## src/rtl/alu_sll_if.sv

```systemverilog
// alu_sll_if: operand/result bundle for the SLL function unit.
//   master : drives in_valid, rs1, rs2; receives rd, out_valid
//   slave  : the shifter side (receives operands, returns result)
interface alu_sll_if #(
  parameter int XLEN = 32
);
  logic            in_valid;
  logic [XLEN-1:0] rs1;
  logic [XLEN-1:0] rs2;
  logic [XLEN-1:0] rd;
  logic            out_valid;

  modport master (output in_valid, rs1, rs2, input  rd, out_valid);
  modport slave  (input  in_valid, rs1, rs2, output rd, out_valid);
endinterface

```

## src/rtl/alu_sll.sv

```systemverilog
// alu_sll: registered 32-bit logical left shift, rd = rs1 << rs2[4:0].
// Built as a 5-level log barrel shifter (1, 2, 4, 8, 16), one 2:1 mux per
// bit per level, followed by an output register.
//
// Ports:
//   clk   rising-edge clock
//   rst_n synchronous active-low reset (clears rd and out_valid)
//   bus   alu_sll_if.slave: in_valid/rs1/rs2 in, rd/out_valid out
//
// Build option: define ALU_SLL_PIPE_EN to add a register after the 4-bit
// level, giving 2-cycle latency at full throughput. Default is 1 cycle.

// One barrel level: shift by SH when en_i, otherwise pass through.
module alu_sll_lvl #(
  parameter int XLEN = 32,
  parameter int SH   = 1
) (
  input  logic [XLEN-1:0] d_i,
  input  logic            en_i,
  output logic [XLEN-1:0] q_o
);
  assign q_o = en_i ? {d_i[XLEN-1-SH:0], {SH{1'b0}}} : d_i;
endmodule

module alu_sll #(
  parameter int XLEN    = 32,
  parameter int SHAMT_W = 5
) (
  input  logic     clk,
  input  logic     rst_n,
  alu_sll_if.slave bus
);
`ifdef ALU_SLL_PIPE_EN
  localparam int STAGES = 2;
`else
  localparam int STAGES = 1;
`endif
  // Index of the first level fed from the optional mid-pipe register.
  localparam int CUT = 3;

  logic [SHAMT_W-1:0][XLEN-1:0] lvl_in;
  logic [SHAMT_W-1:0][XLEN-1:0] lvl_out;
  logic [SHAMT_W-1:0]           en;
  logic [STAGES-1:0]            vld_pipe_q;
  logic [XLEN-1:0]              rd_q;
  logic                         out_en;

  // Upper rs2 bits are architecturally ignored.
  logic unused_rs2;
  assign unused_rs2 = ^bus.rs2[XLEN-1:SHAMT_W];

  assign lvl_in[0]     = bus.rs1;
  assign en[CUT-1:0]   = bus.rs2[CUT-1:0];

  for (genvar k = 0; k < SHAMT_W; k++) begin : g_lvl
    alu_sll_lvl #(.XLEN(XLEN), .SH(1 << k)) u_lvl (
      .d_i  (lvl_in[k]),
      .en_i (en[k]),
      .q_o  (lvl_out[k])
    );
    if (k > 0 && k != CUT) begin : g_chain
      assign lvl_in[k] = lvl_out[k-1];
    end
  end

`ifdef ALU_SLL_PIPE_EN
  // Mid-pipe register: partial result plus the shamt bits still needed.
  logic [XLEN-1:0]        mid_q;
  logic [SHAMT_W-1:CUT]   shhi_q;

  always_ff @(posedge clk) begin
    if (!rst_n) begin
      mid_q  <= '0;
      shhi_q <= '0;
    end else if (bus.in_valid) begin
      mid_q  <= lvl_out[CUT-1];
      shhi_q <= bus.rs2[SHAMT_W-1:CUT];
    end
  end

  assign lvl_in[CUT]         = mid_q;
  assign en[SHAMT_W-1:CUT]   = shhi_q;
  assign out_en              = vld_pipe_q[0];
`else
  assign lvl_in[CUT]         = lvl_out[CUT-1];
  assign en[SHAMT_W-1:CUT]   = bus.rs2[SHAMT_W-1:CUT];
  assign out_en              = bus.in_valid;
`endif

  // vld_pipe_q[s] marks valid data at the output of register stage s.
  always_ff @(posedge clk) begin
    if (!rst_n) begin
      vld_pipe_q <= '0;
    end else begin
      for (int s = STAGES - 1; s > 0; s--) vld_pipe_q[s] <= vld_pipe_q[s-1];
      vld_pipe_q[0] <= bus.in_valid;
    end
  end

  // rd holds its last value while idle.
  always_ff @(posedge clk) begin
    if (!rst_n)      rd_q <= '0;
    else if (out_en) rd_q <= lvl_out[SHAMT_W-1];
  end

  assign bus.rd        = rd_q;
  assign bus.out_valid = vld_pipe_q[STAGES-1];
endmodule

```

## src/flat_wrapper.sv

```systemverilog
// flat-port wrapper written by rule: the top's interface ports become plain ports
module alu_sll_flat 
#(
  parameter int XLEN    = 32,
  parameter int SHAMT_W = 5
)
  (clk, rst_n, bus_in_valid, bus_rs1, bus_rs2, bus_rd, bus_out_valid);
  alu_sll_if #(.XLEN(XLEN)) bus_i ();
  input  logic clk;
  input  logic rst_n;
  input wire logic [$bits(bus_i.in_valid)-1:0] bus_in_valid;
  input wire logic [$bits(bus_i.rs1)-1:0] bus_rs1;
  input wire logic [$bits(bus_i.rs2)-1:0] bus_rs2;
  output wire logic [$bits(bus_i.rd)-1:0] bus_rd;
  output wire logic [$bits(bus_i.out_valid)-1:0] bus_out_valid;
  assign bus_i.in_valid = bus_in_valid;
  assign bus_i.rs1 = bus_rs1;
  assign bus_i.rs2 = bus_rs2;
  assign bus_rd = bus_i.rd;
  assign bus_out_valid = bus_i.out_valid;
  alu_sll #(.XLEN(XLEN), .SHAMT_W(SHAMT_W)) u_core (.clk(clk), .rst_n(rst_n), .bus(bus_i));
endmodule
```

## config.mk

```make
export PLATFORM = ihp-sg13g2
export DESIGN_NAME = alu_sll_flat
export DESIGN_NICKNAME = d
export VERILOG_FILES = /design/src/rtl/alu_sll_if.sv /design/src/rtl/alu_sll.sv /design/src/flat_wrapper.sv
export SDC_FILE = /design/constraint.sdc
export NUM_CORES = 1
export LEC_CHECK = 0
export ABC_AREA = 1
export BUFFER_PORTS_ARGS = -buffer_cell sg13g2_buf_4
export CAP_MARGIN = 20
export CORE_ASPECT_RATIO = 1.1
export CORE_MARGIN = 20
export CORE_UTILIZATION = 55
export CTS_CLUSTER_DIAMETER = 150
export CTS_CLUSTER_SIZE = 6
export DETAILED_ROUTE_END_ITERATION = 8
export GPL_ROUTABILITY_DRIVEN = 0
export GPL_TIMING_DRIVEN = 0
export PLACE_DENSITY = 0.91
export SYNTH_ARGS = -nofsm -noshare
export SYNTH_HDL_FRONTEND = slang
export SYNTH_SLANG_ARGS = --single-unit
```

## constraint.sdc

```tcl
create_clock -name clk -period 1.1 [get_ports clk]
set_input_delay 0.22 -clock clk [delete_from_list [all_inputs] [get_ports clk]]
set_output_delay 0.22 -clock clk [all_outputs]
set_load 0.02 [all_outputs]
```

==> flow_metrics.tcl, run 1 <==
set metrics [dict create \
    yosysMostFrequentCell "nand3_1" \
    dieWidth_um 135 \
    fin_nets 668 \
    synth.area.mux_share_pct 0 \
    synth-compound-area-share_pct 7.11 \
    post_drt_via_cell_ratio 6.52 \
    yosysWarningCount 1 \
    worstHoldPathCells 2 \
    skew_ns 0 \
    ctsRootBufferMaster "buf_4" \
    cts_tree "done" \
    finalSetupViolCount 1 \
    fanout_violations 0 \
    insertion_delay_ns 0.22 \
    worst_ep_required_time_ns 1.20 \
    ys_types 25 \
    grt_first_pass_wirelength_mm 24.3 \
    p_leak_nw 183 \
    synth_cells 450 \
    cp-end-kind "flip-flop" \
    multi_input_area_um2 3140 \
    area_growth_syn_to_layout_pct 33.5 \
    min_to "u_core.bus.rd[24]" \
    metal3_length_mm 6.73 \
    violations "setup timing" \
    power_frac_comb_pct 27.1 \
    syn_area_um2 5480 \
    synth_ff_type "dfrbpq_1" \
    power_per_cell_area_nw_per_um2 437 \
    p_int_mw 2.39 \
    maxSlewHeadroom_pct 92.4 \
    r2r_end "u_core.bus.rd[31]" \
    vdd_drop_max_uv 7020 \
    ys_ff_latch 33 \
    overflow 0 \
    core_area_um2 9290 \
    dr.pass1.iters 5 \
    port_buffers 68 \
    drt_iter0_markers 412 \
    pwr-share-seq_pct 53.7 \
    syn_avg_cell_area_um2 12.2 \
    synth_comb_area_leader "simple AND/OR/NAND/NOR gates" \
    synth_common_cells "nand3_1 (176), nand2_1 (107), dfrbpq_1 (33)" \
    regArea_um2 1620 \
    final_cell_area_um2 7320 \
    grt_use_total_pct 11.1 \
    pwr-share-clk_pct 19.2 \
    total_power_mw 3.20 \
    grt_max_degree 9 \
    tapCellCount 0 \
    hp-start "rst_n" \
    die_h_um 145 \
    drive_above_1_share_pct 24.3 \
    fill_cells 412 \
    netlist_top_cells_area "dfrbpq_1 (29%), nand3_1 (29%), nand2_1 (14%), buf_16 (5.0%), o21ai_1 (2.8%)" \
    placedCellCount 580 \
    crit_type "input pin to flip-flop" \
    ant_nets 0 \
    rows 26 \
    cap_violations 0 \
    yosysTopAreaCell "dfrbpq_1" \
    r2r_cells 4 \
    placed_area_um2 6920 \
    max_freq_mhz 904 \
    period_needed_ns 1.11 \
    clock-sinks 33 \
    swShare_pct 25.2 \
    ys_seq_area_share_pct 29.5 \
    ff2ff_setup_slack_ns 0.57 \
    antenna_found_initial 0 \
    maxSlewViolCount 0 \
    initial_core_util_pct 59.0 \
    startpoint_type "input pin" \
    diodes 0 \
    drc 0 \
    synth_top_area_share_pct 29.5 \
    hp-class "input pin to flip-flop" \
    routedLengthmetal2_mm 7.34 \
    rr_startpoint "u_core.bus.rd[31]" \
    stdcell_count 606 \
    yosys.area_share.simple_pct 49.5 \
    grt_pass1_vias 3693 \
    critPathMaxFanout 8 \
    period_share_pct 101 \
    cts_max_path_buffers 2 \
    die_area_um2 19600 \
    hold_viol_final 0 \
    synth_xor_area_share_pct 0 \
    cts-buffers-inserted 9 \
    worstMarginPinSlew_ns 0.191 \
    clk_pin_slew_ns 0.04 \
    wl_per_cell_um 26.5 \
    worst_slack_ns -0.00580 \
    wl_metal4_mm 1.79 \
    num_vias 3951 \
    switchingPower_mw 0.804 \
    io_pins 100 \
    status "finished, violations left" \
    critical_path_arrival_ns 1.21 \
    dp_hpwl_mm 13.2 \
    htreeDepth 3 \
    top_layer_used "Metal5" \
    routed_wirelength_mm 16.0 \
]
-- timing repair --
item / 4_1_cts / 5_1_grt
endpoints found under the setup margin: 19 / 24
setup buffers: 1 / 9
pin swaps: 2 / 20
gates resized for setup: 10 / 31
hold buffers: 0 / 0
-- metrics by stage --
step / worst slack [ns] / hold slack [ns] / TNS [ns] / utilization, %
4_1_cts: 0.00373 / 0.180 / 0 / 76.6
6_report: -0.00580 / 0.196 / -0.00580 / 78.7
3_5_place_dp: -0.457 / 0.295 / -8.88 / 74.4
5_1_grt: -0.0154 / 0.182 / -0.0347 / 78.7
2_1_floorplan: 0.101 / 0.322 / 0 / -
3_3_place_gp: -0.0709 / 0.289 / -0.400 / 72.1
-- layer usage --
metal | vias to the layer above | GRT usage (%)
Metal5 | - | 0
Metal4 | 28 | 0.980
Metal3 | 336 | 17.3
Metal2 | 1738 | 27.1
Metal1 | 1849 | -
-- power groups by stage --
stage	Sequential, mW	Clock, mW	Combinational, mW
after detailed placement	1.73	0	0.786
after CTS	1.72	0.628	0.797
after global routing	1.72	0.668	0.924
final	1.72	0.615	0.865
after floorplan	1.76	0	0.450
after global placement	1.73	0	0.742
-- logic make-up after synthesis --
kind of cell           after synthesis
and+or+nand+nor                    321
buffers and inverters               55
AOI/OAI and AO/OA                   40
DFF                                 33
other                                1
-- sequential cells by signal, indices dropped and copies added (netlist names) --
name / count
u_core.bus.out_valid: 1
u_core.bus.rd: 32
-- cells in the final DEF (no fill, tap or decap) --
master,n
nand2_2,12
buf_16,6
inv_1,25
nor2_2,2
inv_16,1
and2_2,1
a22oi_1,13
inv_8,1
a21oi_1,7
and2_1,1
buf_4,84
nor3_1,1
buf_2,23
nand3_1,176
nor2b_1,4
o21ai_1,17
a21o_1,1
buf_8,9
tiehi,33
a21oi_2,2
buf_1,28
nand4_1,1
inv_2,2
nand2_1,102
dfrbpq_1,33
nor2b_2,4
nor2_1,17
-- critical path, cell delays in order --
cell     delay, ns
buf_4         0.07
buf_2         0.09
buf_4         0.12
buf_2         0.11
buf_4         0.13
nand3_1       0.14
nand3_1       0.07
nand3_1       0.11
nor2b_1       0.10
nor2_1        0.05
-- worst max path at each step --
stage | startpoint | endpoint | slack (ns) | cells after the start
2_1_floorplan | bus_rs2[0] | u_core.bus.rd[22] | 0.10 | 8
3_3_place_gp | bus_rs2[2] | u_core.bus.rd[30] | -0.07 | 8
3_5_place_dp | bus_rs2[1] | u_core.bus.rd[29] | -0.46 | 12
4_1_cts | bus_rs2[1] | u_core.bus.rd[30] | 0.004 | 11
5_1_grt | bus_rs2[2] | u_core.bus.rd[29] | -0.02 | 9
6_report | bus_rs2[2] | u_core.bus.rd[30] | -0.006 | 10
-- layout make-up --
type                            count  area share, %
Buffer                             33           8.06
Clock buffer                        9           1.79
Clock inverter                      7          0.521
Inverter                           22           2.26
Multi-Input combinational cell    361           42.9
Sequential cell                    33           22.1
Tie cell                           33           3.27
Timing Repair Buffer              108           19.1
Power figures use the tool's default switching activity.
==> run 2: changes to the inputs <==
--- a/config.mk
+++ b/config.mk
@@ -5,7 +5,7 @@
 export SDC_FILE = /design/constraint.sdc
 export NUM_CORES = 1
 export LEC_CHECK = 0
-export ABC_AREA = 1
+export ABC_AREA = 0
 export BUFFER_PORTS_ARGS = -buffer_cell sg13g2_buf_4
 export CAP_MARGIN = 20
 export CORE_ASPECT_RATIO = 1.1
==> flow_metrics.tcl, run 2 <==
set metrics [dict create \
    syn_avg_cell_area_um2 19.7 \
    startpoint_type "input pin" \
    maxSlewViolCount 0 \
    routed_wirelength_mm 14.4 \
    worst_ep_required_time_ns 1.21 \
    skew_ns 0 \
    p_int_mw 2.58 \
    overflow 0 \
    synth_ff_type "dfrbpq_1" \
    grt_pass1_vias 2971 \
    ctsRootBufferMaster "buf_4" \
    placed_area_um2 6990 \
    die_h_um 146 \
    worstHoldPathCells 2 \
    switchingPower_mw 0.764 \
    yosysMostFrequentCell "mux2_1" \
    die_area_um2 20000 \
    dp_hpwl_mm 11.3 \
    netlist_top_cells_area "dfrbpq_1 (29%), mux4_1 (22%), mux2_1 (13%), buf_16 (4.8%), a22oi_1 (4.0%)" \
    drc 0 \
    cts_max_path_buffers 2 \
    ff2ff_setup_slack_ns 0.51 \
    yosysWarningCount 1 \
    crit_path_cell_trace "buf_8 -> buf_16 -> buf_8 -> buf_8 -> buf_8 -> buf_8 -> mux4_1 -> buf_1 -> a22oi_1 -> o21ai_1 -> and2_1" \
    finalSetupViolCount 2 \
    clk_pin_slew_ns 0.04 \
    rr_startpoint "u_core.bus.rd[27]" \
    critical_path_arrival_ns 1.21 \
    core_area_um2 9850 \
    cpMaxStageDelayCell "mux4_1" \
    max_freq_mhz 906 \
    crit_type "input pin to flip-flop" \
    num_vias 2880 \
    syn_area_um2 5660 \
    fin_tns_setup_ns -0.00565 \
    pwr-share-seq_pct 51.6 \
    tapCellCount 0 \
    grt_use_total_pct 9.58 \
    hp-class "input pin to flip-flop" \
    place_ws_ns -0.912 \
    area_growth_syn_to_layout_pct 33.0 \
    synth_cells 288 \
    worstMarginPinSlew_ns 0.269 \
    power_frac_comb_pct 30.0 \
    insertion_delay_ns 0.22 \
    grt_first_pass_wirelength_mm 21.1 \
    min_to "u_core.bus.rd[24]" \
    hold_viol_final 0 \
    swShare_pct 22.8 \
    port_buffers 65 \
    htreeDepth 3 \
    wl_per_cell_um 33.1 \
    diodes 0 \
    worst_slack_ns -0.00394 \
    vdd_drop_max_uv 7520 \
    critPathMaxStageDelay_ns 0.20 \
    rows 27 \
    ant_nets 0 \
    violations "setup timing" \
    ys_ff_latch 33 \
    drive_above_1_share_pct 31.3 \
    total_power_mw 3.35 \
    cap_violations 0 \
    status "finished, violations left" \
    fin_nets 497 \
    stdcell_count 435 \
    maxSlewHeadroom_pct 89.3 \
    final_cell_mix "buf_4 (80), mux2_1 (39), mux4_1 (33), dfrbpq_1 (33), tiehi (33)" \
    largest_reg_flops 32 \
    power_per_cell_area_nw_per_um2 445 \
    synth_common_cells "mux2_1 (40), dfrbpq_1 (33), mux4_1 (33)" \
    pwr-share-clk_pct 18.4 \
    cpMostUsedCell "buf_8" \
    period_share_pct 100 \
    synth_top_area_share_pct 28.6 \
    grt_util_metal4_pct 0.526 \
    ys_types 34 \
    hp-start "bus_in_valid" \
    period_needed_ns 1.10 \
    dieWidth_um 137 \
    r2r_cells 3 \
    p_leak_nw 219 \
    dr.pass1.iters 4 \
    critPathMaxFanout 8 \
    drt_iter0_markers 231 \
    r2r_end "u_core.bus.rd[27]" \
    clock-sinks 33 \
    placedCellCount 406 \
    top_usage_layer "Metal2" \
    cp-end-kind "flip-flop" \
    metal2_usage_pct 25.2 \
    grtUsagemetal3_pct 13.8 \
    antenna_found_initial 0 \
    cts_tree "done" \
    final_common_cell "buf_4" \
    io_pins 100 \
    post_drt_via_cell_ratio 6.62 \
    final_cell_area_um2 7530 \
    yosysTopAreaCell "dfrbpq_1" \
    initial_core_util_pct 57.5 \
    fanout_violations 0 \
    cts-buffers-inserted 9 \
    ys_seq_area_share_pct 28.6 \
    fill_cells 401 \
    ctsHoldBuffers 0 \
    grt_max_degree 9 \
]
==> run 2: cell types whose count changed after synthesis, moves of 6 or more <==
cell	before	now
mux2_2	0	7
buf_2	14	3
mux2_1	0	40
nand2_2	7	1
nand2_1	107	22
nand3_1	176	7
mux4_1	0	33
a22oi_1	13	21
buf_4	2	8
==> run 2: worst max path at each step <==
| stage | from | endpoint | depth (start not counted) |
|---|---|---|---|
| 3_3_place_gp | bus_rs2[1] | u_core.bus.rd[25] | 8 |
| 5_1_grt | bus_rs2[0] | u_core.bus.rd[23] | 11 |
| 3_5_place_dp | bus_rs2[0] | u_core.bus.rd[15] | 10 |
| 4_1_cts | rst_n | u_core.bus.rd[7] | 10 |
| 6_report | bus_rs2[0] | u_core.bus.rd[23] | 11 |
| 2_1_floorplan | bus_rs2[1] | u_core.bus.rd[27] | 8 |
==> run 2: power by group through the flow <==
stage	clock [mW]	combinational (mW)	sequential, mW
2_1_floorplan	0	0.573	1.77
3_3_place_gp	0	0.866	1.74
3_5_place_dp	0	0.910	1.74
4_1_cts	0.636	0.959	1.73
5_1_grt	0.677	1.06	1.73
6_report	0.617	1.00	1.73
==> run 2: area by class of cell <==
cell class / count / area [um2] / area share [%]
Buffer: 26 / 568 / 7.54
Clock inverter: 7 / 38.1 / 0.506
Multi-Input combinational cell: 209 / 3370 / 44.8
Tie cell: 33 / 240 / 3.18
Sequential cell: 33 / 1620 / 21.5
Inverter: 18 / 102 / 1.35
Clock buffer: 9 / 131 / 1.74
Timing Repair Buffer: 100 / 1460 / 19.4
==> run 2: routing by layer <==
layer,routed length [um],up-vias
Metal5,0,-
Metal2,7630,1345
Metal3,5720,134
Metal1,-,1401
Metal4,1040,0
==> run 2: kinds of logic after synthesis <==
| family | count (synthesis) | synth area share (%) |
|---|---|---|
| AOI/OAI and AO/OA | 57 | 10.7 |
| muxes | 80 | 37.5 |
| and+or+nand+nor | 72 | 11.0 |
| buffers and inverters | 45 | 12.1 |
| other | 1 | 0.128 |
| DFF | 33 | 28.6 |
==> run 2: metrics by stage <==
step,utilization [%],hold WS [ns]
after global placement,69.4,0.278
after detailed placement,71.0,0.286
after global routing,76.5,0.109
after floorplan,-,0.323
final,76.5,0.127
after CTS,75.3,0.111
==> run 2: worst max-delay path: cells and delay by family <==
kind                   cells  cell delay [ns]
AOI/OAI and AO/OA          2             0.15
and+or+nand+nor            1             0.08
muxes                      1             0.20
buffers and inverters      7             0.57
==> run 2: repair_timing <==
item | in CTS | in global routing
gates resized for setup | 37 | 13
pin swaps | 6 | 9
setup buffers | 6 | 8
endpoints found under the setup margin | 32 | 20
==> run 3: changes to the inputs <==
--- a/config.mk
+++ b/config.mk
@@ -8,15 +8,15 @@
 export ABC_AREA = 0
 export BUFFER_PORTS_ARGS = -buffer_cell sg13g2_buf_4
 export CAP_MARGIN = 20
-export CORE_ASPECT_RATIO = 1.1
+export CORE_ASPECT_RATIO = 1.5
 export CORE_MARGIN = 20
-export CORE_UTILIZATION = 55
+export CORE_UTILIZATION = 59
 export CTS_CLUSTER_DIAMETER = 150
 export CTS_CLUSTER_SIZE = 6
 export DETAILED_ROUTE_END_ITERATION = 8
 export GPL_ROUTABILITY_DRIVEN = 0
 export GPL_TIMING_DRIVEN = 0
-export PLACE_DENSITY = 0.91
+export PLACE_DENSITY = 0.95
 export SYNTH_ARGS = -nofsm -noshare
 export SYNTH_HDL_FRONTEND = slang
 export SYNTH_SLANG_ARGS = --single-unit
==> constraint.sdc (replaced) <==
create_clock -name clk -period 1.3 [get_ports clk]
set_input_delay 0.26 -clock clk [delete_from_list [all_inputs] [get_ports clk]]
set_output_delay 0.26 -clock clk [all_outputs]
set_load 0.02 [all_outputs]
==> flow_metrics.tcl, run 3 (synthesized netlist as in run 2, its figures left out) <==
set metrics [dict create \
    status "completed" \
    overflow 0 \
    maxSlewHeadroom_pct 89.7 \
    period_share_pct 97.0 \
    period_needed_ns 1.26 \
    critical_path_arrival_ns 1.35 \
    rsz0062_at_grt "no" \
    finalSetupViolCount 0 \
    r2r_end "u_core.bus.rd[27]" \
    grt_max_degree 9 \
    ff2ff_setup_slack_ns 0.70 \
    cts_tree "done" \
    area_growth_syn_to_layout_pct 28.4 \
    rr_startpoint "u_core.bus.rd[27]" \
    cpMostUsedCell "buf_1" \
    dieWidth_um 120 \
    drive_above_1_share_pct 29.6 \
    largest_reg_flops 32 \
    cpMaxStageDelayCell "buf_1" \
    htreeDepth 3 \
    stdcell_count 425 \
    drt_iter0_markers 287 \
    startpoint_type "input pin" \
    final_cell_mix "buf_4 (88), mux2_1 (40), mux4_1 (33), dfrbpq_1 (33), tiehi (33)" \
    final_common_cell "buf_4" \
    crit_path_cell_trace "buf_4 -> buf_1 -> inv_1 -> nor2_1 -> buf_4 -> buf_1 -> buf_1 -> buf_2 -> nand2_1 -> o21ai_1" \
    initial_core_util_pct 60.6 \
    grt_first_pass_wirelength_mm 20.7 \
    worstMarginPinSlew_ns 0.258 \
    ant_nets 0 \
    cap_violations 0 \
    antenna_found_initial 0 \
    placedCellCount 406 \
    grt_pass1_vias 2899 \
    critPathMaxFanout 8 \
    dp_hpwl_mm 11.4 \
    r2r_cells 3 \
    power_per_cell_area_nw_per_um2 383 \
    postLayoutCoreUtil_pct 77.8 \
    p_leak_nw 196 \
    hp-class "input pin to flip-flop" \
    io_pins 100 \
    ctsHoldBuffers 0 \
    maxSlewViolCount 0 \
    hp-start "rst_n" \
    critPathMaxStageDelay_ns 0.18 \
    clock-sinks 33 \
    dr.pass1.iters 4 \
    rows 31 \
    fill_cells 378 \
    core_area_um2 9340 \
    max_freq_mhz 793 \
    cts_max_path_buffers 2 \
    fin_nets 487 \
    cp-end-kind "flip-flop" \
    tapCellCount 0 \
    post_drt_via_cell_ratio 7.06 \
    routedLengthmetal2_mm 7.23 \
    clk_pin_slew_ns 0.04 \
    num_vias 2999 \
    grt_use_total_pct 9.87 \
    fanout_violations 0 \
    port_buffers 65 \
    metal3_length_mm 4.85 \
    worst_ep_required_time_ns 1.38 \
    routed_wirelength_mm 13.6 \
    drc 0 \
    diodes 0 \
    worstHoldPathCells 2 \
    wl_metal4_mm 1.54 \
    skew_ns 0 \
    cts-buffers-inserted 9 \
    ctsRootBufferMaster "buf_4" \
    wl_per_cell_um 32.0 \
    min_to "u_core.bus.rd[23]" \
    hold_viol_final 0 \
    crit_type "input pin to flip-flop" \
    die_area_um2 19200 \
    insertion_delay_ns 0.23 \
    die_h_um 160 \
    vdd_drop_max_uv 1690 \
]
-- run 3: power by group --
part / switching (mW) / internal (mW) / total [mW]
sequential: 0.0199 / 1.44 / 1.46
combinational: 0.358 / 0.443 / 0.801
clock: 0.254 / 0.269 / 0.523
total: 0.631 / 2.15 / 2.78
-- run 3: worst max-delay path, delay by kind of cell --
kind                   cells  cell delay (ns)
buffers and inverters      7             0.87
and+or+nand+nor            2             0.15
AOI/OAI and AO/OA          1             0.05
-- run 3: cell type report --
type	instances	area, um2	share of cell area, %
tie	33	240	3.30
timing repair buffer	89	1200	16.6
clock buffer	9	131	1.80
sequential	33	1620	22.2
inverter	18	102	1.40
multi-input combinational	209	3350	46.1
buffer	27	586	8.06
clock inverter	7	38.1	0.524
-- run 3: per-layer routing --
metal / vias to the layer above / track usage, % / part of all wire [%]
Metal1: 1379 / - / -
Metal2: 1401 / 28.7 / 53
Metal3: 217 / 12.1 / 36
Metal4: 2 / 0.658 / 11
Metal5: - / 0 / 0
-- run 3: timing repair --
action                     CTS  global route
hold endpoints to repair     0             0
setup buffers                3             0
setup endpoints to repair   31            19
resized for setup           18             5
pin swaps                    2             0
-- run 3: worst max path at each step --
stage                    start                 to  slack (ns)  depth (start not counted)
floorplan           bus_rs2[1]  u_core.bus.rd[27]        0.16                          8
global placement    bus_rs2[1]  u_core.bus.rd[30]        0.06                          7
detailed placement  bus_rs2[0]  u_core.bus.rd[30]       -0.79                         10
CTS                 bus_rs2[1]  u_core.bus.rd[19]       0.002                          8
global route             rst_n  u_core.bus.rd[10]       0.002                         10
finish                   rst_n  u_core.bus.rd[10]        0.04                         10
-- run 3: through the flow --
step           TNS (ns)  worst slack, ns  cell area, um2  hold slack, ns  total power, mW
3_3_place_gp          0           0.0601            6840           0.277             2.20
3_5_place_dp     -19.89           -0.794            6990           0.281             2.25
4_1_cts               0          0.00241            7250           0.184             2.78
2_1_floorplan         0            0.161            5890           0.323             1.98
5_1_grt               0          0.00211            7270           0.165             2.89
6_report              0           0.0392            7270           0.195             2.78
